Note: the PDK is modified. The flow below ran on ASAP7 with modified .lib files, in which the cells' delays, pin capacitances and power were randomly rescaled. The results are therefore not those of the original ASAP7. The other PDK files (.lef, .gds, wire RC) are unchanged.

==> config.mk <==
export PLATFORM = asap7
export DESIGN_NAME = popcount_unary_serializer
export DESIGN_NICKNAME = d
export VERILOG_FILES = /design/src/rtl/popcount_unary_serializer.sv
export SDC_FILE = /design/constraint.sdc
export NUM_CORES = 1
export LEC_CHECK = 0
export BUFFER_PORTS_ARGS = -buffer_cell BUFx4_ASAP7_75t_R
export CAP_MARGIN = 40
export CORE_ASPECT_RATIO = 0.9
export CORE_MARGIN = 1.2
export CORE_UTILIZATION = 30
export CORNER = TC
export CTS_CLUSTER_DIAMETER = 8
export CTS_CLUSTER_SIZE = 24
export DETAILED_ROUTE_END_ITERATION = 8
export PLACE_DENSITY = 0.53
export SYNTH_ARGS = -nofsm -noshare
export SYNTH_HDL_FRONTEND = slang
export SYNTH_SLANG_ARGS = --single-unit
export TC_NLDM_LIB_FILES = /design/modified/asap7sc7p5t_AO_RVT_TT_nldm_211120.lib /design/modified/asap7sc7p5t_INVBUF_RVT_TT_nldm_220122.lib /design/modified/asap7sc7p5t_OA_RVT_TT_nldm_211120.lib /design/modified/asap7sc7p5t_SIMPLE_RVT_TT_nldm_211120.lib /design/modified/asap7sc7p5t_SEQ_RVT_TT_nldm_220123.lib
==> constraint.sdc <==
# times in ps, capacitances in fF
create_clock -name clk -period 785 [get_ports clk]
set_clock_uncertainty 15 [all_clocks]
set_input_delay 157 -clock clk [delete_from_list [all_inputs] [get_ports clk]]
set_output_delay 157 -clock clk [all_outputs]
set_load 1 [all_outputs]
==> src/rtl/popcount_unary_serializer.sv <==
// popcount_unary_serializer
// Turns a requested count C into an N_IN-beat bit stream containing exactly C
// ones. The stream is emitted under a valid/ready handshake, and the beats are
// also collected into a parallel vector that is flagged with a one-cycle
// vec_valid pulse once the final beat has been accepted.
//
// Build option:
//   POPCOUNT_SPREAD_EN defined   -> spread mode: the ones are distributed evenly
//                                   over the vector with a Bresenham accumulator,
//                                   and the last one always lands on beat N_IN-1.
//   POPCOUNT_SPREAD_EN undefined -> thermometer mode: the ones occupy beats
//                                   0..C-1 and the accumulator does not exist.
module popcount_unary_serializer #(
    parameter int N_IN = 31,
    parameter int CW   = $clog2(N_IN + 1)
) (
    input  logic            clk,
    input  logic            rst,
    input  logic            cnt_valid,
    output logic            cnt_ready,
    input  logic [CW-1:0]   cnt_in,
    output logic            bit_valid,
    input  logic            bit_ready,
    output logic            bit_out,
    output logic            bit_last,
    output logic [N_IN-1:0] vec_out,
    output logic            vec_valid
);

    typedef enum logic {
        IDLE = 1'b0,
        EMIT = 1'b1
    } state_t;

    // N_IN in the widths used by the beat index and the spread accumulator sum
    localparam logic [CW:0]   N_WIDE   = (CW + 1)'(N_IN);
    localparam logic [CW-1:0] LAST_IDX = CW'(N_IN - 1);

    state_t            state;
    state_t            state_nxt;
    logic [CW-1:0]     idx;
    logic [CW-1:0]     idx_nxt;
    logic [CW-1:0]     cnt_q;
    logic [CW-1:0]     cnt_nxt;
    logic [N_IN-1:0]   vec_nxt;
    logic              done_nxt;
    logic              beat_bit;
    logic              last_beat;

`ifdef POPCOUNT_SPREAD_EN
    logic [CW-1:0]     acc;
    logic [CW-1:0]     acc_nxt;
    logic [CW-1:0]     acc_step;
    logic [CW:0]       spread_sum;
    logic [CW:0]       spread_wrap;
`endif

    // Requests above N_IN are clamped so the vector never asks for more ones
    // than it has beats.
    function automatic logic [CW-1:0] sat_count(input logic [CW-1:0] c);
        logic [CW:0] c_wide;
        c_wide = {1'b0, c};
        if (c_wide > N_WIDE) begin
            return LAST_IDX + CW'(1);
        end
        return c;
    endfunction

`ifdef POPCOUNT_SPREAD_EN
    // Bresenham step: a one is emitted whenever the running sum crosses N_IN,
    // and the remainder is carried into the next beat. The accumulator stays
    // below N_IN, so the sum fits in CW+1 bits and the remainder in CW bits.
    always_comb begin
        spread_sum  = {1'b0, acc} + {1'b0, cnt_q};
        spread_wrap = spread_sum - N_WIDE;
        beat_bit    = (spread_sum >= N_WIDE);
        acc_step    = beat_bit ? spread_wrap[CW-1:0] : spread_sum[CW-1:0];
    end
`else
    // Thermometer code: the first cnt_q beats are ones, the rest zeros.
    always_comb begin
        beat_bit = (idx < cnt_q);
    end
`endif

    // Next-state and handshake outputs; the beat value depends only on
    // registered state, so it holds steady while the beat is stalled.
    always_comb begin
        state_nxt = state;
        idx_nxt   = idx;
        cnt_nxt   = cnt_q;
        vec_nxt   = vec_out;
        done_nxt  = 1'b0;
`ifdef POPCOUNT_SPREAD_EN
        acc_nxt   = acc;
`endif
        cnt_ready = 1'b0;
        bit_valid = 1'b0;
        bit_out   = 1'b0;
        bit_last  = 1'b0;
        last_beat = (idx == LAST_IDX);

        case (state)
            IDLE: begin
                cnt_ready = 1'b1;
                if (cnt_valid) begin
                    cnt_nxt   = sat_count(cnt_in);
                    idx_nxt   = '0;
                    vec_nxt   = '0;
`ifdef POPCOUNT_SPREAD_EN
                    acc_nxt   = '0;
`endif
                    state_nxt = EMIT;
                end
            end
            EMIT: begin
                bit_valid = 1'b1;
                bit_out   = beat_bit;
                bit_last  = last_beat;
                if (bit_ready) begin
                    idx_nxt = idx + CW'(1);
`ifdef POPCOUNT_SPREAD_EN
                    acc_nxt = acc_step;
`endif
                    for (int i = 0; i < N_IN; i++) begin
                        if (idx == CW'(i)) begin
                            vec_nxt[i] = beat_bit;
                        end
                    end
                    if (last_beat) begin
                        state_nxt = IDLE;
                        done_nxt  = 1'b1;
                    end
                end
            end
            default: begin
                state_nxt = IDLE;
            end
        endcase
    end

    // FSM state register; reset drops any stream in flight immediately.
    always_ff @(posedge clk or posedge rst) begin
        if (rst) begin
            state <= IDLE;
        end else begin
            state <= state_nxt;
        end
    end

    // Beat index, latched count, assembled vector and completion pulse.
    always_ff @(posedge clk or posedge rst) begin
        if (rst) begin
            idx       <= '0;
            cnt_q     <= '0;
            vec_out   <= '0;
            vec_valid <= 1'b0;
        end else begin
            idx       <= idx_nxt;
            cnt_q     <= cnt_nxt;
            vec_out   <= vec_nxt;
            vec_valid <= done_nxt;
        end
    end

`ifdef POPCOUNT_SPREAD_EN
    // Spread accumulator (remainder of beats * cnt_q modulo N_IN).
    always_ff @(posedge clk or posedge rst) begin
        if (rst) begin
            acc <= '0;
        end else begin
            acc <= acc_nxt;
        end
    end
`endif

endmodule

==> asap7_excerpts/config.mk <==
# From asap7/config.mk (excerpt)
# A value set with ?= is a default, which the design's own settings replace.
export DONT_USE_CELLS          = *x1p*_ASAP7* *xp*_ASAP7*
export DONT_USE_CELLS          += SDF* ICG*
export MIN_ROUTING_LAYER       ?= M2
export MIN_CLK_ROUTING_LAYER   ?= M4
export MAX_ROUTING_LAYER       ?= M7
==> asap7_excerpts/tech.lef <==
# From asap7/lef/asap7_tech_1x_201209.lef (excerpt)
LAYER M1
  TYPE ROUTING ;
  DIRECTION VERTICAL ;
  PITCH 0.036 ;
  WIDTH 0.018 ;
END M1
LAYER M2
  TYPE ROUTING ;
  DIRECTION HORIZONTAL ;
  WIDTH 0.018 ;
  PITCH 0.045 0.036 ;
END M2
LAYER M3
  TYPE ROUTING ;
  DIRECTION VERTICAL ;
  PITCH 0.036 ;
  WIDTH 0.018 ;
END M3
LAYER M4
  TYPE ROUTING ;
  DIRECTION HORIZONTAL ;
  PITCH 0.048 ;
  WIDTH 0.024 ;
END M4
LAYER M5
  TYPE ROUTING ;
  DIRECTION VERTICAL ;
  PITCH 0.048 ;
  WIDTH 0.024 ;
END M5
LAYER M6
  TYPE ROUTING ;
  DIRECTION HORIZONTAL ;
  PITCH 0.064 ;
  WIDTH 0.032 ;
END M6
LAYER M7
  TYPE ROUTING ;
  DIRECTION VERTICAL ;
  PITCH 0.064 ;
  WIDTH 0.032 ;
  TYPE ROUTING ;
  DIRECTION VERTICAL ;
END M7
# From asap7/lef/asap7sc7p5t_28_R_1x_220121a.lef (excerpt)
SITE asap7sc7p5t
  CLASS CORE ;
  SIZE 0.054 BY 0.270 ;
END asap7sc7p5t
==> asap7_excerpts/setRC.tcl <==
# From asap7/setRC.tcl (excerpt)
# Resistance in kohm and capacitance in fF, per um of wire. Final timing uses extracted values instead.
set_layer_rc -layer M2 -resistance 4.62311E-02 -capacitance 1.84542E-01
set_layer_rc -layer M3 -resistance 3.63251E-02 -capacitance 1.53955E-01
set_layer_rc -layer M4 -resistance 2.03083E-02 -capacitance 1.89434E-01
set_layer_rc -layer M5 -resistance 1.93005E-02 -capacitance 1.71593E-01
set_layer_rc -layer M6 -resistance 1.18619E-02 -capacitance 1.76146E-01
set_layer_rc -layer M7 -resistance 1.25311E-02 -capacitance 1.47030E-01
set_wire_rc -signal -resistance 3.23151E-02 -capacitance 1.73323E-01
set_wire_rc -clock -resistance 5.13971E-02 -capacitance 1.44549E-01
==> asap7_excerpts/modified/cells.lib <==
/* modified .lib (not the original values) */
/* An excerpt, not the whole library; the values are the modified ones that the flow read. Cells:
   for some kinds of gate, the type with the most total area after synthesis (run 1). It also covers
   part of the worst setup path after layout (run 1). Delay tables are given for some arcs of that
   path, cut to the rows and columns near its slews and loads. Where several tables fit an arc's
   edges, the slowest sets its delay; tables that set no delay on this path are left out. Further
   tables are examples, with their first few index points only. All files have the units and
   conditions of the first. Other cells, attributes and tables are omitted. */
/* /design/modified/asap7sc7p5t_AO_RVT_TT_nldm_211120.lib (modified) */
library (asap7sc7p5t_AO_RVT_TT_nldm_211120) {
  delay_model : table_lookup;
  capacitive_load_unit (1,ff);
  leakage_power_unit : "1pW";
  time_unit : "1ps";
  voltage_unit : "1V";
  nom_voltage : 0.7;
  lu_table_template (delay_template_7x7_x1) {
    variable_1 : input_net_transition;
    variable_2 : total_output_net_capacitance;
  }
  power_lut_template (power_template_7x7_x1) {
    variable_1 : input_transition_time;
    variable_2 : total_output_net_capacitance;
  }
  cell (AO21x1_ASAP7_75t_R) {
    area : 0.08748;
    leakage_power () {
      value : 190.493;
    }
    pin (Y) {
      direction : output;
      function : "(A1 * A2) + (B)";
      timing () {
        related_pin : "A1";
        timing_sense : positive_unate;
        timing_type : combinational;
        cell_rise (delay_template_7x7_x1) {
          index_1 ("5, 10");
          index_2 ("0.72, 1.44");
          values ( \
            "13.9677, 16.7091", \
            "14.8958, 17.6359" \
          );
        }
      }
      internal_power () {
        related_pin : "B";
        when : "(!A1 * !A2)";
        rise_power (power_template_7x7_x1) {
          index_1 ("5, 10, 20");
          index_2 ("0.72, 1.44");
          values ( \
            "0.132404, 0.137715", \
            "0.126955, 0.131965", \
            "0.121615, 0.125838" \
          );
        }
      }
    }
    pin (A1) {
      direction : input;
      capacitance : 0.400338;
      rise_capacitance : 0.400338;
      fall_capacitance : 0.394185;
    }
    pin (A2) {
      direction : input;
      capacitance : 0.410414;
      rise_capacitance : 0.410414;
      fall_capacitance : 0.410119;
    }
    pin (B) {
      direction : input;
      capacitance : 0.410931;
      rise_capacitance : 0.406447;
      fall_capacitance : 0.410931;
    }
  }
}
/* /design/modified/asap7sc7p5t_INVBUF_RVT_TT_nldm_220122.lib (modified) */
library (asap7sc7p5t_INVBUF_RVT_TT_nldm_211120) {
  lu_table_template (delay_template_7x7_x1) {
    variable_1 : input_net_transition;
    variable_2 : total_output_net_capacitance;
  }
  cell (BUFx2_ASAP7_75t_R) {
    area : 0.0729;
    leakage_power () {
      value : 208.732;
    }
    pin (Y) {
      direction : output;
      function : "A";
    }
    pin (A) {
      direction : input;
      capacitance : 0.395366;
      rise_capacitance : 0.395366;
      fall_capacitance : 0.39533;
    }
  }
  cell (BUFx4_ASAP7_75t_R) {
    area : 0.10206;
    pin (Y) {
      direction : output;
      function : "A";
      timing () {
        related_pin : "A";
        timing_sense : positive_unate;
        timing_type : combinational;
        cell_rise (delay_template_7x7_x1) {
          index_1 ("80, 160");
          index_2 ("2.88, 5.76");
          values ( \
            "46.1256, 50.1662", \
            "59.8594, 64.2547" \
          );
        }
      }
    }
    pin (A) {
      direction : input;
      capacitance : 0.398676;
      rise_capacitance : 0.398676;
      fall_capacitance : 0.39856;
    }
  }
  cell (INVx1_ASAP7_75t_R) {
    area : 0.04374;
    leakage_power () {
      value : 84.412;
    }
    pin (Y) {
      direction : output;
      function : "!A";
      timing () {
        related_pin : "A";
        timing_sense : negative_unate;
        timing_type : combinational;
        cell_rise (delay_template_7x7_x1) {
          index_1 ("40, 80, 160");
          index_2 ("1.44, 2.88, 5.76");
          values ( \
            "18.8357, 25.6949, 36.3653", \
            "25.5922, 35.254, 49.4308", \
            "34.8573, 48.2855, 68.0414" \
          );
        }
      }
    }
    pin (A) {
      direction : input;
      capacitance : 0.595131;
      rise_capacitance : 0.595131;
      fall_capacitance : 0.594861;
    }
  }
}
/* /design/modified/asap7sc7p5t_OA_RVT_TT_nldm_211120.lib (modified) */
library (asap7sc7p5t_OA_RVT_TT_nldm_211120) {
  lu_table_template (delay_template_7x7_x1) {
    variable_1 : input_net_transition;
    variable_2 : total_output_net_capacitance;
  }
  power_lut_template (power_template_7x7_x1) {
    variable_1 : input_transition_time;
    variable_2 : total_output_net_capacitance;
  }
  cell (OA21x2_ASAP7_75t_R) {
    area : 0.10206;
    leakage_power () {
      value : 227.612;
    }
    pin (Y) {
      direction : output;
      function : "(A1 * B) + (A2 * B)";
      timing () {
        related_pin : "B";
        timing_sense : positive_unate;
        timing_type : combinational;
        when : "(A1 * !A2)";
        cell_rise (delay_template_7x7_x1) {
          index_1 ("10, 20, 40, 80");
          index_2 ("1.44, 2.88, 5.76, 11.52, 23.04");
          values ( \
            "23.6319, 27.4182, 34.003, 46.1558, 69.8203", \
            "25.9894, 29.7696, 36.3424, 48.4952, 72.1713", \
            "30.1741, 34.0002, 40.6306, 52.8261, 76.5159", \
            "36.4545, 40.3848, 47.0895, 59.3583, 83.1487" \
          );
        }
      }
      internal_power () {
        related_pin : "B";
        when : "(!A1 * A2)";
        rise_power (power_template_7x7_x1) {
          index_1 ("5, 10, 20");
          index_2 ("1.44, 2.88");
          values ( \
            "0.142455, 0.149339", \
            "0.139418, 0.146094", \
            "0.135986, 0.139076" \
          );
        }
      }
    }
    pin (A1) {
      direction : input;
      capacitance : 0.510309;
      rise_capacitance : 0.503373;
      fall_capacitance : 0.510309;
    }
    pin (A2) {
      direction : input;
      capacitance : 0.5381;
      rise_capacitance : 0.53721;
      fall_capacitance : 0.5381;
    }
    pin (B) {
      direction : input;
      capacitance : 0.526842;
      rise_capacitance : 0.526842;
      fall_capacitance : 0.519902;
    }
  }
}
/* /design/modified/asap7sc7p5t_SIMPLE_RVT_TT_nldm_211120.lib (modified) */
library (asap7sc7p5t_SIMPLE_RVT_TT_nldm_211120) {
  lu_table_template (delay_template_7x7_x1) {
    variable_1 : input_net_transition;
    variable_2 : total_output_net_capacitance;
  }
  cell (AND2x2_ASAP7_75t_R) {
    area : 0.08748;
    leakage_power () {
      value : 250.143;
    }
    pin (Y) {
      direction : output;
      function : "(A * B)";
      timing () {
        related_pin : "A";
        timing_sense : positive_unate;
        timing_type : combinational;
        cell_rise (delay_template_7x7_x1) {
          index_1 ("5, 10");
          index_2 ("1.44, 2.88, 5.76");
          values ( \
            "20.2102, 23.937, 30.4119", \
            "21.47, 25.1856, 31.6854" \
          );
        }
      }
    }
    pin (A) {
      direction : input;
      capacitance : 0.478493;
      rise_capacitance : 0.478493;
      fall_capacitance : 0.465402;
    }
    pin (B) {
      direction : input;
      capacitance : 0.521059;
      rise_capacitance : 0.520765;
      fall_capacitance : 0.521059;
    }
  }
  cell (NAND2x1_ASAP7_75t_R) {
    area : 0.08748;
    leakage_power () {
      value : 133.204;
    }
    pin (Y) {
      direction : output;
      function : "(!A) + (!B)";
      timing () {
        related_pin : "A";
        timing_sense : negative_unate;
        timing_type : combinational;
        cell_rise (delay_template_7x7_x1) {
          index_1 ("5, 10");
          index_2 ("0.72, 1.44");
          values ( \
            "12.0374, 15.4759", \
            "14.0273, 17.5786" \
          );
        }
      }
    }
    pin (A) {
      direction : input;
      capacitance : 0.950576;
      rise_capacitance : 0.950576;
      fall_capacitance : 0.915812;
    }
    pin (B) {
      direction : input;
      capacitance : 0.950718;
      rise_capacitance : 0.949289;
      fall_capacitance : 0.950718;
    }
  }
  cell (NOR2x1_ASAP7_75t_R) {
    area : 0.08748;
    leakage_power () {
      value : 65.6502;
    }
    pin (Y) {
      direction : output;
      function : "(!A * !B)";
      timing () {
        related_pin : "A";
        timing_sense : negative_unate;
        timing_type : combinational;
        cell_rise (delay_template_7x7_x1) {
          index_1 ("5, 10");
          index_2 ("0.72, 1.44, 2.88");
          values ( \
            "13.0096, 16.9424, 24.69", \
            "15.1173, 19.0811, 26.869" \
          );
        }
      }
    }
    pin (A) {
      direction : input;
      capacitance : 0.761034;
      rise_capacitance : 0.732445;
      fall_capacitance : 0.761034;
    }
    pin (B) {
      direction : input;
      capacitance : 0.773057;
      rise_capacitance : 0.773057;
      fall_capacitance : 0.77118;
    }
  }
  cell (OR3x1_ASAP7_75t_R) {
    area : 0.08748;
    leakage_power () {
      value : 83.9685;
    }
    pin (Y) {
      direction : output;
      function : "(A) + (B) + (C)";
      timing () {
        related_pin : "A";
        timing_sense : positive_unate;
        timing_type : combinational;
        cell_rise (delay_template_7x7_x1) {
          index_1 ("5, 10, 20");
          index_2 ("0.72, 1.44, 2.88");
          values ( \
            "21.0214, 25.8567, 35.0455", \
            "23.669, 28.4951, 37.6985", \
            "28.2115, 33.0493, 42.2628" \
          );
        }
      }
    }
    pin (A) {
      direction : input;
      capacitance : 0.603339;
      rise_capacitance : 0.603339;
      fall_capacitance : 0.6012;
    }
    pin (B) {
      direction : input;
      capacitance : 0.564123;
      rise_capacitance : 0.552578;
      fall_capacitance : 0.564123;
    }
    pin (C) {
      direction : input;
      capacitance : 0.564415;
      rise_capacitance : 0.551792;
      fall_capacitance : 0.564415;
    }
  }
  cell (TIEHIx1_ASAP7_75t_R) {
    area : 0.04374;
    leakage_power () {
      value : 0.710235;
    }
    pin (H) {
      direction : output;
      function : "1";
    }
  }
}
/* /design/modified/asap7sc7p5t_SEQ_RVT_TT_nldm_220123.lib (modified) */
library (asap7sc7p5t_SEQ_RVT_TT_nldm_220123) {
  lu_table_template (delay_template_7x7) {
    variable_1 : input_net_transition;
    variable_2 : total_output_net_capacitance;
  }
  power_lut_template (passive_power_template_7x1) {
    variable_1 : input_transition_time;
  }
  cell (DFFASRHQNx1_ASAP7_75t_R) {
    area : 0.37908;
    leakage_power () {
      value : 360.694;
    }
    pin (QN) {
      direction : output;
      function : "IQN";
      timing () {
        related_pin : "CLK";
        timing_sense : non_unate;
        timing_type : rising_edge;
        cell_fall (delay_template_7x7) {
          index_1 ("20, 40");
          index_2 ("5.76, 11.52");
          values ( \
            "75.4492, 94.4759", \
            "80.4403, 99.4805" \
          );
        }
      }
    }
    pin (CLK) {
      direction : input;
      capacitance : 0.36569;
      rise_capacitance : 0.36569;
      fall_capacitance : 0.364266;
      internal_power () {
        when : "(!D * !RESETN * !SETN * !QN)";
        rise_power (passive_power_template_7x1) {
          index_1 ("5, 10, 20");
          values ( \
            "0.242983, 0.240338, 0.235897" \
          );
        }
      }
    }
    pin (D) {
      direction : input;
      capacitance : 0.443726;
      rise_capacitance : 0.443726;
      fall_capacitance : 0.441416;
    }
    pin (RESETN) {
      direction : input;
      capacitance : 0.584434;
      rise_capacitance : 0.584434;
      fall_capacitance : 0.582486;
    }
    pin (SETN) {
      direction : input;
      capacitance : 0.852766;
      rise_capacitance : 0.85102;
      fall_capacitance : 0.852766;
    }
    ff (IQN,IQNN) {
      clear : "!SETN";
      clocked_on : "CLK";
      next_state : "!D";
      preset : "!RESETN";
    }
  }
}
Results with the modified .lib:
# Word level (Yosys, flattened, before mapping)
# Index checks and enable logic that the tools add are counted.
# W data, S select, Z words.
totals:
  input_bits: 9
  mem_bits_ro: 0
  latch_bits: 0
  word_cells: 183
  out_inout_bits: 36
  regBits: 43
  ramBits: 0
  n_memories: 0
classes:
  bitwise_logic: 1
  magnitude_cmp: 1
  add_sub_neg: 1
  n_div: 0
  n_eq_ne: 63
  n_reduce_logical: 34
  shift: 0
  multipliers: 0
  muxes: 48
ops:
  columns: ["op", "n"]
  rows:
  - ["$reduce_and A3 Y1", 31]
  - ["$eq A5 B5 Y1 const B", 15]
  - ["$mux W31", 2]
  - ["$ne A2 B1 Y1 const B", 31]
  - ["$pmux W31 S2", 1]
  - ["$mux W1", 41]
  - ["$eq A5 B4 Y1 const B", 8]
  - ["$eq A5 B3 Y1 const B", 4]
  - ["$eq A5 B2 Y1 const B", 2]
  - ["$mux W5", 2]
  - ["$pmux W5 S2", 1]
  - ["$add A5 B1 Y5 const B", 1]
  - ["$eq A5 B1 Y1 const B", 1]
  - ["$logic_not A5 Y1", 1]
  - ["$lt A5 B5 Y1", 1]
  - ["$ne A2 B2 Y1 const B", 2]
  - ["$reduce_and A2 Y1", 2]
  - ["$pmux W1 S2", 1]
  - ["$not A1 Y1", 1]

# Logic depth before layout (Yosys ltp)
# Gate-level depths: netlist (run 1).
depth:
  word_depth: 4
  depth_mapped: 8
  mapped_depth_nobuf: 5

# Worst setup path after synthesis (run 1)
# OpenSTA, ideal clock, no wires.
synth_timing:
  path_type: "input to register"
  start: "input port bit_ready"
  end: "register vec_out[1]"
  n_path_buf: 2
  required_time_ps: 753.5
  setup_slack_ps: 404.6
  setup_ps: 16.5
  cell_stages: 7
  arrival_time_ps: 348.9
  cell_sequence: "BUFx6f -> INVx1 -> OR3x1 -> BUFx3 -> OR3x1 -> OAI21x1 -> OA21x2"
synth_between:
  elab_chain_cells: 2
synth_rtl:
  columns: ["element", "line", "source"]
  rows:
  - ["start: declaration", "23", "input logic bit_ready,"]
  - ["$ne A2 B2 Y1 (no source line)", null, null]
  - ["$reduce_and A3 Y1 (no source line)", null, null]
  - ["end signal: assignment", "161", "vec_out <= vec_nxt;"]
  - ["end: declaration", "26", "output logic [N_IN-1:0] vec_out,"]
# Every way passes these cells.
# A chain may end at the register's enable or synchronous reset.

# Worst setup path after layout (run 1)
layout_timing:
  start: "register state"
  end: "output port bit_out"
layout_between:
  elab_chain_cells: 1
layout_rtl:
  columns: ["element", "line", "source"]
  rows:
  - ["start: declaration", "39", "state_t state;"]
  - ["start signal: assignment", "147", "state <= state_nxt;"]
  - ["$mux W1", "103", "case (state)"]
  - ["end: declaration", "24", "output logic bit_out,"]
# Every way passes these cells.

# Use of the excerpt's cells after synthesis (run 1)
synth_cell_usage:
  columns: ["lib_cell", "n", "total_area_um2"]
  rows:
  - ["DFFASRHQNx1", 43, 16.300]
  - ["OA21x2", 26, 2.654]
  - ["AO21x1", 25, 2.187]
  - ["INVx1", 42, 1.837]
  - ["BUFx2", 25, 1.822]
  - ["OR3x1", 18, 1.575]
  - ["NAND2x1", 12, 1.050]
  - ["NOR2x1", 12, 1.050]
  - ["AND2x2", 8, 0.700]
  - ["TIEHIx1", 1, 0.044]
  - ["other types (24)", 61, 7.319]
  - ["total", 273, 36.537]

# Slew, load and delay along the final worst setup path (run 1)
# Loads are pin plus wire capacitance. Wire resistance can move a delay away from a plain table lookup.
layout_launch:
  path_type: "register to output"
  launch_clock_arrival_ps: 54.8
layout_arcs:
  columns: ["lib_cell", "arc", "edges", "input_wire_delay_ps", "in_slew_ps", "fanout", "output_load_fF", "arc_delay_ps", "out_arrival_ps"]
  rows:
  - ["DFFASRHQNx1", "CLK -> QN", "rise -> fall", 0.0, 22.2, 13, 8.10, 82.8, 137.6]
  - ["INVx1", "A -> Y", "fall -> rise", 1.0, 66.6, 9, 5.52, 43.7, 182.3]
  - ["OA21x2", "B -> Y", "rise -> rise", 0.3, 56.8, 1, 0.68, 30.8, 213.3]
  - ["OA21x2", "B -> Y", "rise -> rise", 0.1, 10.4, 32, 20.79, 61.3, 274.7]
  - ["BUFx4", "A -> Y", "rise -> rise", 5.3, 108.2, 1, 1.22, 48.6, 328.5]
layout_path_end:
  arrival_time_ps: 328.6
  required_time_ps: 613.0
  setup_slack_ps: 284.4

Results with the modified .lib:
==> summary.md, run 1 <==
| Metric | Value |
|---|---|
| Row cnt | `38` |
| Main flop type after synthesis | `DFFASRHQNx1` |
| Ys Warns | `1` |
| Setup TNS | `0 ps` |
| Cells after synthesis | `273` |
| Post-CTS Setup Bufs | `0` |
| Clock sinks | `43` |
| Worst skew pair latency | `55 ps` |
| First-pass GRT wire length | `1200 um` |
| PortBufs | `44` |
| Initial core utilization | `30.8%` |
| Synthesized area | `36.5 um2` |
| Asr flop ratio synth | `100%` |
| Post-route worst setup slack | `284 ps` |
| Hold depth | `2` |
| Hold_buf cts | `0` |
| R2R depth | `4` |
| CTS Buf Count | `5` |
| Top-area cell type share of the netlist area | `44.6%` |
| Slew HR | `57.6%` |
| Total congestion overflow | `0` |
| Routed vias | `2562` |
| Post-Place Worst Slack | `around 340 ps` |
| Worst setup SP type | `flip-flop` |
| Leakage power | `between 40 and 50 nW` |
| Netlist cell types | `34` |
| Post-route antenna net violation count | `0` |
| Share of cells above drive strength 1 | `29.3%` |
| Yosys top cell by area | `DFFASRHQNx1` |
| Pre-antenna DRT Iters | `3` |
| Reported max-cap violation count | `0` |
| RSZ-0062 raised after global routing | `false` |
| Final period util | `between 60% and 70%` |
| FMAX | `2.00 GHz` |
| WHS Endpoint | `vec_out[14]$_DFFE_PP0P_` |
| Hold Crit Class | `flip-flop to flip-flop` |
| Crit Path Max Fanout | `32` |
| Worst-case clock buffer depth | `2` |
| Die height | `around 13 um` |
| FF/Latch Area | `16.3 um2` |
| Core area | `119 um2` |
| Outcome | `complete, no violations` |
| Multi-input gate area | `15.1 um2` |
| Clk slew on worst S/H paths | `23 ps` |
| Synth area leaders | `DFFASRHQNx1 (45%), OA21x2 (7.3%), AO21x1 (6.0%), INVx1 (5.0%), BUFx2 (5.0%)` |
| Pwr per Cell Area | `5050 mW/mm2` |
| FF-to-FF Start | `state$_DFF_PP0_` |
| 1st-iter DRT viols | `between 60 and 70` |
| Final setup vio count | `0` |
| FF-to-FF setup slack | `441 ps` |
| Syn Area/Cell | `0.134 um2` |
| # nets final | `around 340` |
| Min-delay src | `vec_out[14]$_DFFE_PP0P_` |
| CP arrival | `329 ps` |
| Die width | `about 14 um` |
| Max Slew Vio Count | `0` |
| WP data required | `613 ps` |
| R2r endpoint | `vec_out[13]$_DFFE_PP0P_` |
| Total length of routed wires | `roughly 760 um` |
| I/O Pins | `45` |
| Die ar. | `approximately 180 um2` |
| Max H-tree Level | `2` |
| Cts repair resizes | `0` |
| CTS tree | `built` |
| Hold Vio Cnt, Final | `0` |
| Worst vdd ir | `between 1 and 1.5 mV` |
| Final min period | `~500 ps` |
| Crit path kind | `flip-flop to output pin` |
| Critical Path End Type | `output pin` |
| Final antenna diode count | `0` |
| Filler Cells Inserted | `643` |
| Total track usage | `5.19%` |
| Number of global-route vias before repair | `2299` |
| Slew @ Worst Pin | `about 140 ps` |
| DRC violations left | `0` |
| Seq/Total Area, Yosys | `44.6%` |
| Via-to-Cell Ratio | `between 6 and 7` |
| Area growth from synthesis to layout | `17.4%` |
| Clock Tree Root | `BUFx4` |
| Seq cells post-synth | `43` |
| HPWL Detailed | `approximately 550 um` |
| Wirelength per Cell | `1.85 um` |
| Routability cong. | `0.531` |
| Largest net degree at the start of global routing | `44` |
-- layout by cell type, fill, tap and decap left out, types with 2 or more instances in the layout --
master       synthesis  layout
OAI22x1              2       2
AO32x1              11      11
BUFx4f               2       2
NOR2x1              12      12
AND3x1               6       6
AOI211x1             3       3
INVx1               42      42
OAI21x1             12      12
NOR3x1               2       2
NAND2x1             12      12
INVx3                2       2
BUFx4                0      49
AO21x1              25      25
AND2x2               8       8
TIEHIx1              1      43
DFFASRHQNx1         43      43
OR3x1               18      18
OR2x2                2       2
OA21x2              26      26
-- metrics by stage --
stage	util [%]	hold slack, ps	std cells	total power, mW	instance area, um2
detailed placement	35.5	48.0	402	0.183	42.1
finish	36.2	46.6	410	0.217	42.9
global route	36.2	49.9	410	0.226	42.9
CTS	36.2	47.5	410	0.219	42.9
global placement	35.5	47.6	402	0.182	42.1
floorplan	-	49.4	315	0.162	38.4
-- worst max path at each step --
| stage | depth (start not counted) | start | endpoint |
|---|---|---|---|
| after floorplan | 7 | bit_ready | vec_out[1]$_DFFE_PP0P_ |
| after global placement | 6 | bit_ready | vec_out[6]$_DFFE_PP0P_ |
| after detailed placement | 6 | bit_ready | vec_out[5]$_DFFE_PP0P_ |
| after CTS | 5 | idx[3]$_DFFE_PP0P_ | bit_out |
| after global routing | 4 | state$_DFF_PP0_ | bit_out |
| final | 4 | state$_DFF_PP0_ | bit_out |
-- registers in the layout (all words and copies together), names as in the netlist --
name,flops
vec_out,31
cnt_q,5
idx,5
state,1
vec_valid,1
-- cell families (layout without fill, tap and decap cells) --
family | count (synthesis) | count (layout) | synth area share, %
DFF | 43 | 43 | 44.6
buffers and inverters | 79 | 98 | 14.0
and+or+nand+nor | 68 | 68 | 17.4
other | 1 | 43 | 0.120
AOI/OAI and AO/OA | 82 | 82 | 23.9
-- area by class of cell --
type / count / share of cell area (%)
repair buffers: 45 / 10.7
tie cells: 43 / 4.38
well taps: 76 / 5.16
inverters: 45 / 4.76
clock buffers: 8 / 1.90
flip-flops and latches: 43 / 38.0
multi-input cells: 150 / 35.1
-- worst max-delay path, stage by stage (launching register included) --
cell         delay (ps)
DFFASRHQNx1          83
INVx1                44
OA21x2               31
OA21x2               61
BUFx4                49
-- report_power, final --
part           switching, mW  total (mW)  leakage, nW  internal [mW]
sequential            0.0151      0.0872         9.35         0.0720
clock                 0.0179      0.0368         1.44         0.0190
combinational         0.0382      0.0926         32.4         0.0544
total                 0.0712       0.217         43.2          0.145
-- routing by layer --
| metal | global-route usage, % | wire, um |
|---|---|---|
| M6 | 0 | 0 |
| M4 | 1.57 | 57 |
| M7 | 0 | 0 |
| M5 | 1.16 | 16 |
| M3 | 9.74 | 352 |
| M2 | 12.9 | 332 |
-- synthesized netlist by cell type (2+ instances only) --
library cell and n:
AND2x2 8, AND3x1 6, AO21x1 25, AO32x1 11
AOI211x1 3, BUFx2 25, BUFx3 2, BUFx4f 2
BUFx6f 4, DFFASRHQNx1 43, INVx1 42, INVx3 2
NAND2x1 12, NOR2x1 12, NOR3x1 2, OA21x2 26
OAI21x1 12, OAI22x1 2, OR2x2 2, OR3x1 18
No activity file was read; power rests on OpenSTA's default activity.
==> inputs of run 2 (changes only) <==
Settings changed: ABC_AREA set to 1.
Clock period 785 ps to 501 ps, I/O delays scaled along.
Results with the modified .lib:
==> run 2 against run 1 <==
Effect of this change: cell area up 9.2%; combinational power up 30%; synthesized area is 7.2% higher; sequential share of layout area is 3.2 points lower; sequential power grew 26%; first-iteration DRC count down 14%; highest routed layer unchanged; non-clock buffer count is 1 higher; cell count up 7.1%; critical path depth decreased by 1; wire length increased by 1.3%; synthesized cell count rose by 4.4%.
==> summary.md, run 2 <==
| Metric | Value |
|---|---|
| Outcome | `complete, no violations (unchanged)` |
| Final antenna diode count | `0 (unchanged)` |
| Total track usage | `5.16% (was 5.19%)` |
| Seq/Total Area, Yosys | `41.6% (was 44.6%)` |
| Clk slew on worst S/H paths | `24 ps (was 23 ps)` |
| Sequential share of power | `36.1% (was 40.2%)` |
| Switch share | `32.1% (was 32.9%)` |
| Post-route antenna net violation count | `0 (unchanged)` |
| Critical path, cell by cell | `NOR2x1, AND3x1, BUFx4 (was INVx1, OA21x2, OA21x2, BUFx4)` |
| Die height | `13.2 um (was 12.9 um)` |
| Die width | `14.4 um (was 14.0 um)` |
| Critical path's top delay family | `flip-flops (was buffers and inverters)` |
| Commonest cells after routing, fill and taps aside | `AOI21x1 (58), INVx1 (55), BUFx4 (49), DFFASRHQNx1 (43), TIEHIx1 (43) (was BUFx4 (49), DFFASRHQNx1 (43), TIEHIx1 (43), INVx1 (42), OA21x2 (26))` |
| Combinational share of power | `39.5% (was 42.8%)` |
| Most common cell after layout, fill and taps aside | `AOI21x1 (was BUFx4)` |
| Via-to-Cell Ratio | `5.80 (was 6.25)` |
| Reported max-cap violation count | `0 (unchanged)` |
| Max Slew Vio Count | `0 (unchanged)` |
| Ys Warns | `1 (unchanged)` |
| Worst setup SP type | `flip-flop (unchanged)` |
| Slowest stage cell, crit path | `DFFASRHQNx1 (unchanged)` |
| Pre-antenna DRT Iters | `2 (was 3)` |
| Synth area leaders | `DFFASRHQNx1 (42%), AOI21x1 (17%), AND2x2 (8.0%), INVx1 (6.1%), AOI211x1 (4.0%) (was DFFASRHQNx1 (45%), OA21x2 (7.3%), AO21x1 (6.0%), INVx1 (5.0%), BUFx2 (5.0%))` |
| Asr flop ratio synth | `100% (unchanged)` |
| Max FFs per register | `31 (unchanged)` |
| Routed vias | `2546 (was 2562)` |
| Clock Power Share | `24.3% (was 17.0%)` |
| Seq cells post-synth | `43 (unchanged)` |
| PortBufs | `44 (unchanged)` |
| Filler Cells Inserted | `648 (was 643)` |
| Netlist cell types | `25 (was 34)` |
| Slew @ Worst Pin | `155 ps (was 136 ps)` |
| Switch Pwr | `0.0975 mW (was 0.0712 mW)` |
| Die ar. | `191 um2 (was 181 um2)` |
| Clock sinks | `43 (unchanged)` |
| Critical Path End Type | `output pin (unchanged)` |
| Worst vdd ir | `1.67 mV (was 1.00 mV)` |
| Most flops, register | `vec_out (unchanged)` |
| FMAX | `2.63 GHz` |
| Routability cong. | `0.538 (was 0.531)` |
| Synthesized area | `39.2 um2 (was 36.5 um2)` |
| Syn Area/Cell | `0.137 um2 (was 0.134 um2)` |
| Largest registers | `vec_out x31, cnt_q x5, idx x5 (unchanged)` |
| Cts repair resizes | `0 (unchanged)` |
| Final min period | `380 ps` |
| RSZ-0062 raised after global routing | `false (unchanged)` |
| Leakage power | `55.8 nW (was 43.2 nW)` |
| Cell internal pwr | `0.206 mW (was 0.145 mW)` |
| Pwr Total | `0.304 mW (was 0.217 mW)` |
| Max H-tree Level | `2 (unchanged)` |
| WP data required | `386 ps (was 613 ps)` |
| I/O Pins | `45 (unchanged)` |
| Number of global-route vias before repair | `2475 (was 2299)` |
| Wirelength per Cell | `1.75 um (was 1.85 um)` |
| Synth cell count leaders | `AOI21x1 (58), INVx1 (55), DFFASRHQNx1 (43) (was DFFASRHQNx1 (43), INVx1 (42), OA21x2 (26))` |
| HPWL Detailed | `574 um (was 547 um)` |
| Cells after synthesis | `285 (was 273)` |
| Largest net degree at the start of global routing | `44 (unchanged)` |
| M3 wire length | `363 um (was 352 um)` |
| Crit Path Max Fanout | `10 (was 32)` |
| Setup TNS | `0 ps (unchanged)` |
| Final period util | `approximately three quarters` |
| Main flop type after synthesis | `DFFASRHQNx1 (unchanged)` |
| Fin cells | `439 (was 410)` |
| Yosys top cell by area | `DFFASRHQNx1 (unchanged)` |
| Clock Tree Root | `BUFx4 (unchanged)` |
| Area growth from synthesis to layout | `19.7% (was 17.4%)` |
| Count leader, synth | `AOI21x1 (was DFFASRHQNx1)` |
| Placed cell count | `431 (was 402)` |
| DRC violations left | `0 (unchanged)` |
| M4 wire length | `50 um (was 57 um)` |
| Top-area cell type share of the netlist area | `41.6% (was 44.6%)` |
| Initial core utilization | `31.0% (was 30.8%)` |
| Total congestion overflow | `0 (unchanged)` |
| CTS tree | `built (unchanged)` |
| Post-CTS Setup Bufs | `0 (unchanged)` |
| CP arrival | `265 ps (was 329 ps)` |
| Worst-case clock buffer depth | `2 (unchanged)` |
| CTS Buf Count | `5 (unchanged)` |
| First-pass GRT wire length | `1270 um (was 1200 um)` |
| 1st-iter DRT viols | `57 (was 66)` |
| Total length of routed wires | `768 um (was 758 um)` |
| CP peak stage delay | `96 ps (was 83 ps)` |
| Crit path kind | `flip-flop to output pin (unchanged)` |
| DRT M2 WL | `335 um (was 332 um)` |
| # nets final | `369 (was 342)` |
| Share of cells above drive strength 1 | `31.0% (was 29.3%)` |
| Hold_buf cts | `0 (unchanged)` |
| Slew HR | `51.4% (was 57.6%)` |
| Pwr per Cell Area | `6480 mW/mm2 (was 5050 mW/mm2)` |
| Hold Crit Class | `flip-flop to flip-flop (unchanged)` |
| Row cnt | `39 (was 38)` |
| FF/Latch Area | `16.3 um2 (unchanged)` |
| Worst skew pair latency | `56 ps (was 55 ps)` |
| Hold Vio Cnt, Final | `0 (unchanged)` |
| WP buf/inv | `1 (was 2)` |
| Multi-input gate area | `17.9 um2 (was 15.1 um2)` |
| Final setup vio count | `0 (unchanged)` |
| Core area | `126 um2 (was 119 um2)` |
[run 2: worst paths after layout]
check                                        start                 endpoint  slack [ps]  cells past startpoint
min                        vec_out[27]$_DFFE_PP0P_  vec_out[27]$_DFFE_PP0P_          41                      3
max                                state$_DFF_PP0_                 bit_last         121                      3
max reg2reg                        state$_DFF_PP0_  vec_out[13]$_DFFE_PP0P_         195                      4
min reg2reg                vec_out[27]$_DFFE_PP0P_  vec_out[27]$_DFFE_PP0P_          41                      3
min in group asynchronous                      rst      vec_valid$_DFF_PP0_          74                      3
max in group asynchronous                      rst       idx[4]$_DFFE_PP0P_         364                      3
[run 2: routing by layer]
metal	GRT usage, %	part of all wire [%]	vias to the layer above
M6	0	0	0
M1	-	-	996
M5	1.32	2.5	0
M2	12.2	44	1436
M7	0	0	-
M3	9.76	47	86
M4	2.01	6.5	28
[run 2: power by group through the flow]
| stage | clock, mW | sequential [mW] | combinational [mW] |
|---|---|---|---|
| global placement | 0 | 0.112 | 0.121 |
| finish | 0.0740 | 0.110 | 0.120 |
| detailed placement | 0 | 0.112 | 0.122 |
| floorplan | 0 | 0.107 | 0.0892 |
| global route | 0.0781 | 0.111 | 0.129 |
| CTS | 0.0748 | 0.110 | 0.122 |
[run 2: worst min-delay path, delay by kind of cell (launching register included)]
| family | cells | cell delay, ps |
|---|---|---|
| AO/OA/AOI/OAI | 2 | 14 |
| buffers and inverters | 1 | 9 |
| flip-flops | 1 | 48 |
[run 2: metrics by stage]
stage	instance area (um2)	setup WS (ps)	hold slack, ps	util (%)
finish	46.9	121	41.0	37.1
global route	46.9	109	42.9	37.1
CTS	46.9	118	41.6	37.1
detailed placement	45.8	179	42.4	36.3
global placement	45.8	181	41.6	36.3
floorplan	41.0	245	40.5	-
[run 2: logic make-up (layout without fill, tap and decap cells)]
kind of cell,count (synthesis),in the layout,share of synthesized area [%]
buf+inv,80,114,12.6
flops,43,43,41.6
compound gates,91,91,27.6
simple gates,70,70,18.1
other cells,1,43,0.112
[run 2: layout make-up]
type / count / share of cell area (%)
Clock buffer: 7 / 2.18
Sequential cell: 43 / 34.8
Clock inverter: 1 / 0.124
Timing Repair Buffer: 46 / 9.95
Multi-Input combinational cell: 161 / 38.1
Inverter: 60 / 5.97
Tie cell: 43 / 4.01
Tap cell: 78 / 4.85
==> inputs of run 3 (changes only) <==
Clock period 501 ps to 380 ps, I/O delays scaled along.
Results with the modified .lib:
==> run 3 against run 2 <==
Effect of this change: flip-flop and latch count is the same; combinational power grew 32%; sequential share of layout area shrank 0.16 points; largest cell class unchanged.
==> summary.md, run 3 (synthesis gave the netlist of run 2 again) <==
| Metric | Value |
|---|---|
| Outcome | `complete, no violations (unchanged)` |
| Die ar. | `191 um2 (unchanged)` |
| CP arrival | `244 ps (was 265 ps)` |
| First-pass GRT wire length | `1280 um (was 1270 um)` |
| Crit path capture | `bit_last (unchanged)` |
| Total congestion overflow | `0 (unchanged)` |
| RSZ-0062 raised after global routing | `false (unchanged)` |
| Clk slew on worst S/H paths | `24 ps (about the same)` |
| Wirelength per Cell | `1.76 um (was 1.75 um)` |
| FF-to-FF setup slack | `105 ps (was 195 ps)` |
| Final min period | `335 ps` |
| FMAX | `2.99 GHz` |
| WP data required | `289 ps (was 386 ps)` |
| Commonest cells after routing, fill and taps aside | `AOI21x1 (58), INVx1 (55), BUFx4 (49), DFFASRHQNx1 (43), TIEHIx1 (43) (unchanged)` |
| Max FFs per register | `31 (unchanged)` |
| Post-route cell area | `47.1 um2 (was 46.9 um2)` |
| Hold_buf cts | `0 (unchanged)` |
| Utilization after layout | `37.3% (was 37.1%)` |
| Slew @ Worst Pin | `116 ps (was 155 ps)` |
| Most common cell after layout, fill and taps aside | `AOI21x1 (unchanged)` |
| HPWL Detailed | `583 um (was 574 um)` |
| Filler Cells Inserted | `655 (was 648)` |
| R2R depth | `5 (was 4)` |
| Leakage power | `56.6 nW (was 55.8 nW)` |
| Area growth from synthesis to layout | `20.3% (was 19.7%)` |
| Hold Crit Class | `input port to flip-flop (was flip-flop to flip-flop)` |
| Clock Tree Root | `BUFx4 (unchanged)` |
| Worst setup SP type | `flip-flop (unchanged)` |
| PortBufs | `44 (unchanged)` |
| Post-route antenna net violation count | `0 (unchanged)` |
| Pwr per Cell Area | `8540 mW/mm2 (was 6480 mW/mm2)` |
| Share of cells above drive strength 1 | `31.4% (was 31.0%)` |
| Cts repair resizes | `0 (unchanged)` |
| CTS Buf Count | `5 (unchanged)` |
| 1st-iter DRT viols | `19 (was 57)` |
| # nets final | `371 (was 369)` |
| FF-to-FF Start | `state$_DFF_PP0_ (unchanged)` |
| Final setup vio count | `0 (unchanged)` |
| Largest registers | `vec_out x31, cnt_q x5, idx x5 (unchanged)` |
| Via-to-Cell Ratio | `5.88 (was 5.80)` |
| Worst vdd ir | `2.14 mV (was 1.67 mV)` |
| Reported max-cap violation count | `0 (unchanged)` |
| Post-route worst setup slack | `45.5 ps (was 121 ps)` |
| Slew HR | `63.8% (was 51.4%)` |
| Clock sinks | `43 (unchanged)` |
| Worst-case clock buffer depth | `2 (unchanged)` |
| Most flops, register | `vec_out (unchanged)` |
| I/O Pins | `45 (unchanged)` |
| Routability cong. | `0.525 (was 0.538)` |
| CP Launch Point | `idx[0]$_DFFE_PP0P_ (was state$_DFF_PP0_)` |
| Crit Path Max Fanout | `7 (was 10)` |
| Pre-antenna DRT Iters | `2 (unchanged)` |
| Largest net degree at the start of global routing | `44 (unchanged)` |
| Row cnt | `39 (unchanged)` |
| Critical Path End Type | `output pin (unchanged)` |
| DRC violations left | `0 (unchanged)` |
| Number of global-route vias before repair | `2469 (was 2475)` |
| R2r endpoint | `vec_out[18]$_DFFE_PP0P_ (was vec_out[13]$_DFFE_PP0P_)` |
| Crit path kind | `flip-flop to output pin (unchanged)` |
| Die width | `14.4 um (unchanged)` |
| Setup TNS | `0 ps (unchanged)` |
| CTS tree | `built (unchanged)` |
| Routed vias | `2592 (was 2546)` |
| Final antenna diode count | `0 (unchanged)` |
| Core area | `126 um2 (unchanged)` |
| Post-Place Worst Slack | `91.7 ps (was 179 ps)` |
| Max Slew Vio Count | `0 (unchanged)` |
| Final period util | `between 80% and 90%` |
| Total track usage | `5.13% (was 5.16%)` |
| Post-CTS Setup Bufs | `0 (unchanged)` |
| Total length of routed wires | `778 um (was 768 um)` |
| Hold Vio Cnt, Final | `0 (unchanged)` |
| Worst skew pair latency | `57 ps (was 56 ps)` |
| Max H-tree Level | `2 (unchanged)` |
| Die height | `13.2 um (unchanged)` |
| Placed cell area | `46.0 um2 (was 45.8 um2)` |
| Initial core utilization | `31.0% (unchanged)` |
run 3: cell types whose count changed in the layout (fill, tap and decap cells not counted), sizes merged:
cell,delta
INV,+1
BUF,+1
run 3: layout make-up:
cell class	count	area [um2]	area share, %
clock buffers	6	0.948	2.01
clock inverters	2	0.175	0.372
inverters	60	2.80	5.94
multi-input cells	161	17.9	38.0
flip-flops and latches	43	16.3	34.6
well taps	78	2.27	4.83
tie cells	43	1.88	3.99
repair buffers	48	4.84	10.3
run 3: how the worst min path moves through the flow:
stage | from | endpoint | slack, ps | cells past startpoint
final | cnt_in[4] | cnt_q[4]$_DFFE_PP0P_ | 29 | 2
after global routing | cnt_in[4] | cnt_q[4]$_DFFE_PP0P_ | 27 | 2
after CTS | cnt_in[4] | cnt_q[4]$_DFFE_PP0P_ | 27 | 2
after detailed placement | vec_out[18]$_DFFE_PP0P_ | vec_out[18]$_DFFE_PP0P_ | 42 | 3
after global placement | vec_out[29]$_DFFE_PP0P_ | vec_out[29]$_DFFE_PP0P_ | 42 | 3
after floorplan | vec_out[1]$_DFFE_PP0P_ | vec_out[1]$_DFFE_PP0P_ | 41 | 3
run 3: metrics by stage:
| step | power, mW | instances | hold slack, ps |
|---|---|---|---|
| 6_report | 0.402 | 441 | 29.4 |
| 5_1_grt | 0.421 | 441 | 26.7 |
| 4_1_cts | 0.408 | 441 | 27.3 |
| 3_5_place_dp | 0.309 | 433 | 42.3 |
| 3_3_place_gp | 0.308 | 433 | 41.6 |
| 2_1_floorplan | 0.259 | 327 | 40.5 |
run 3: power breakdown:
group | internal, mW | total (mW) | switching (mW)
clock | 0.0566 | 0.0993 | 0.0426
sequential | 0.129 | 0.144 | 0.0151
combinational | 0.0850 | 0.159 | 0.0736
total | 0.271 | 0.402 | 0.131
run 3: metal layers:
metal  wire (um)  track usage [%]
M6             0                0
M2           339             12.4
M4            45             1.76
M3           376             9.89
M5            17             1.09
M7             0                0
run 3: critical path: stages, from the launching register on:
cell,delay (ps)
DFFASRHQNx1,83
INVx3,17
NOR2x2,28
AND3x1,34
BUFx4,25
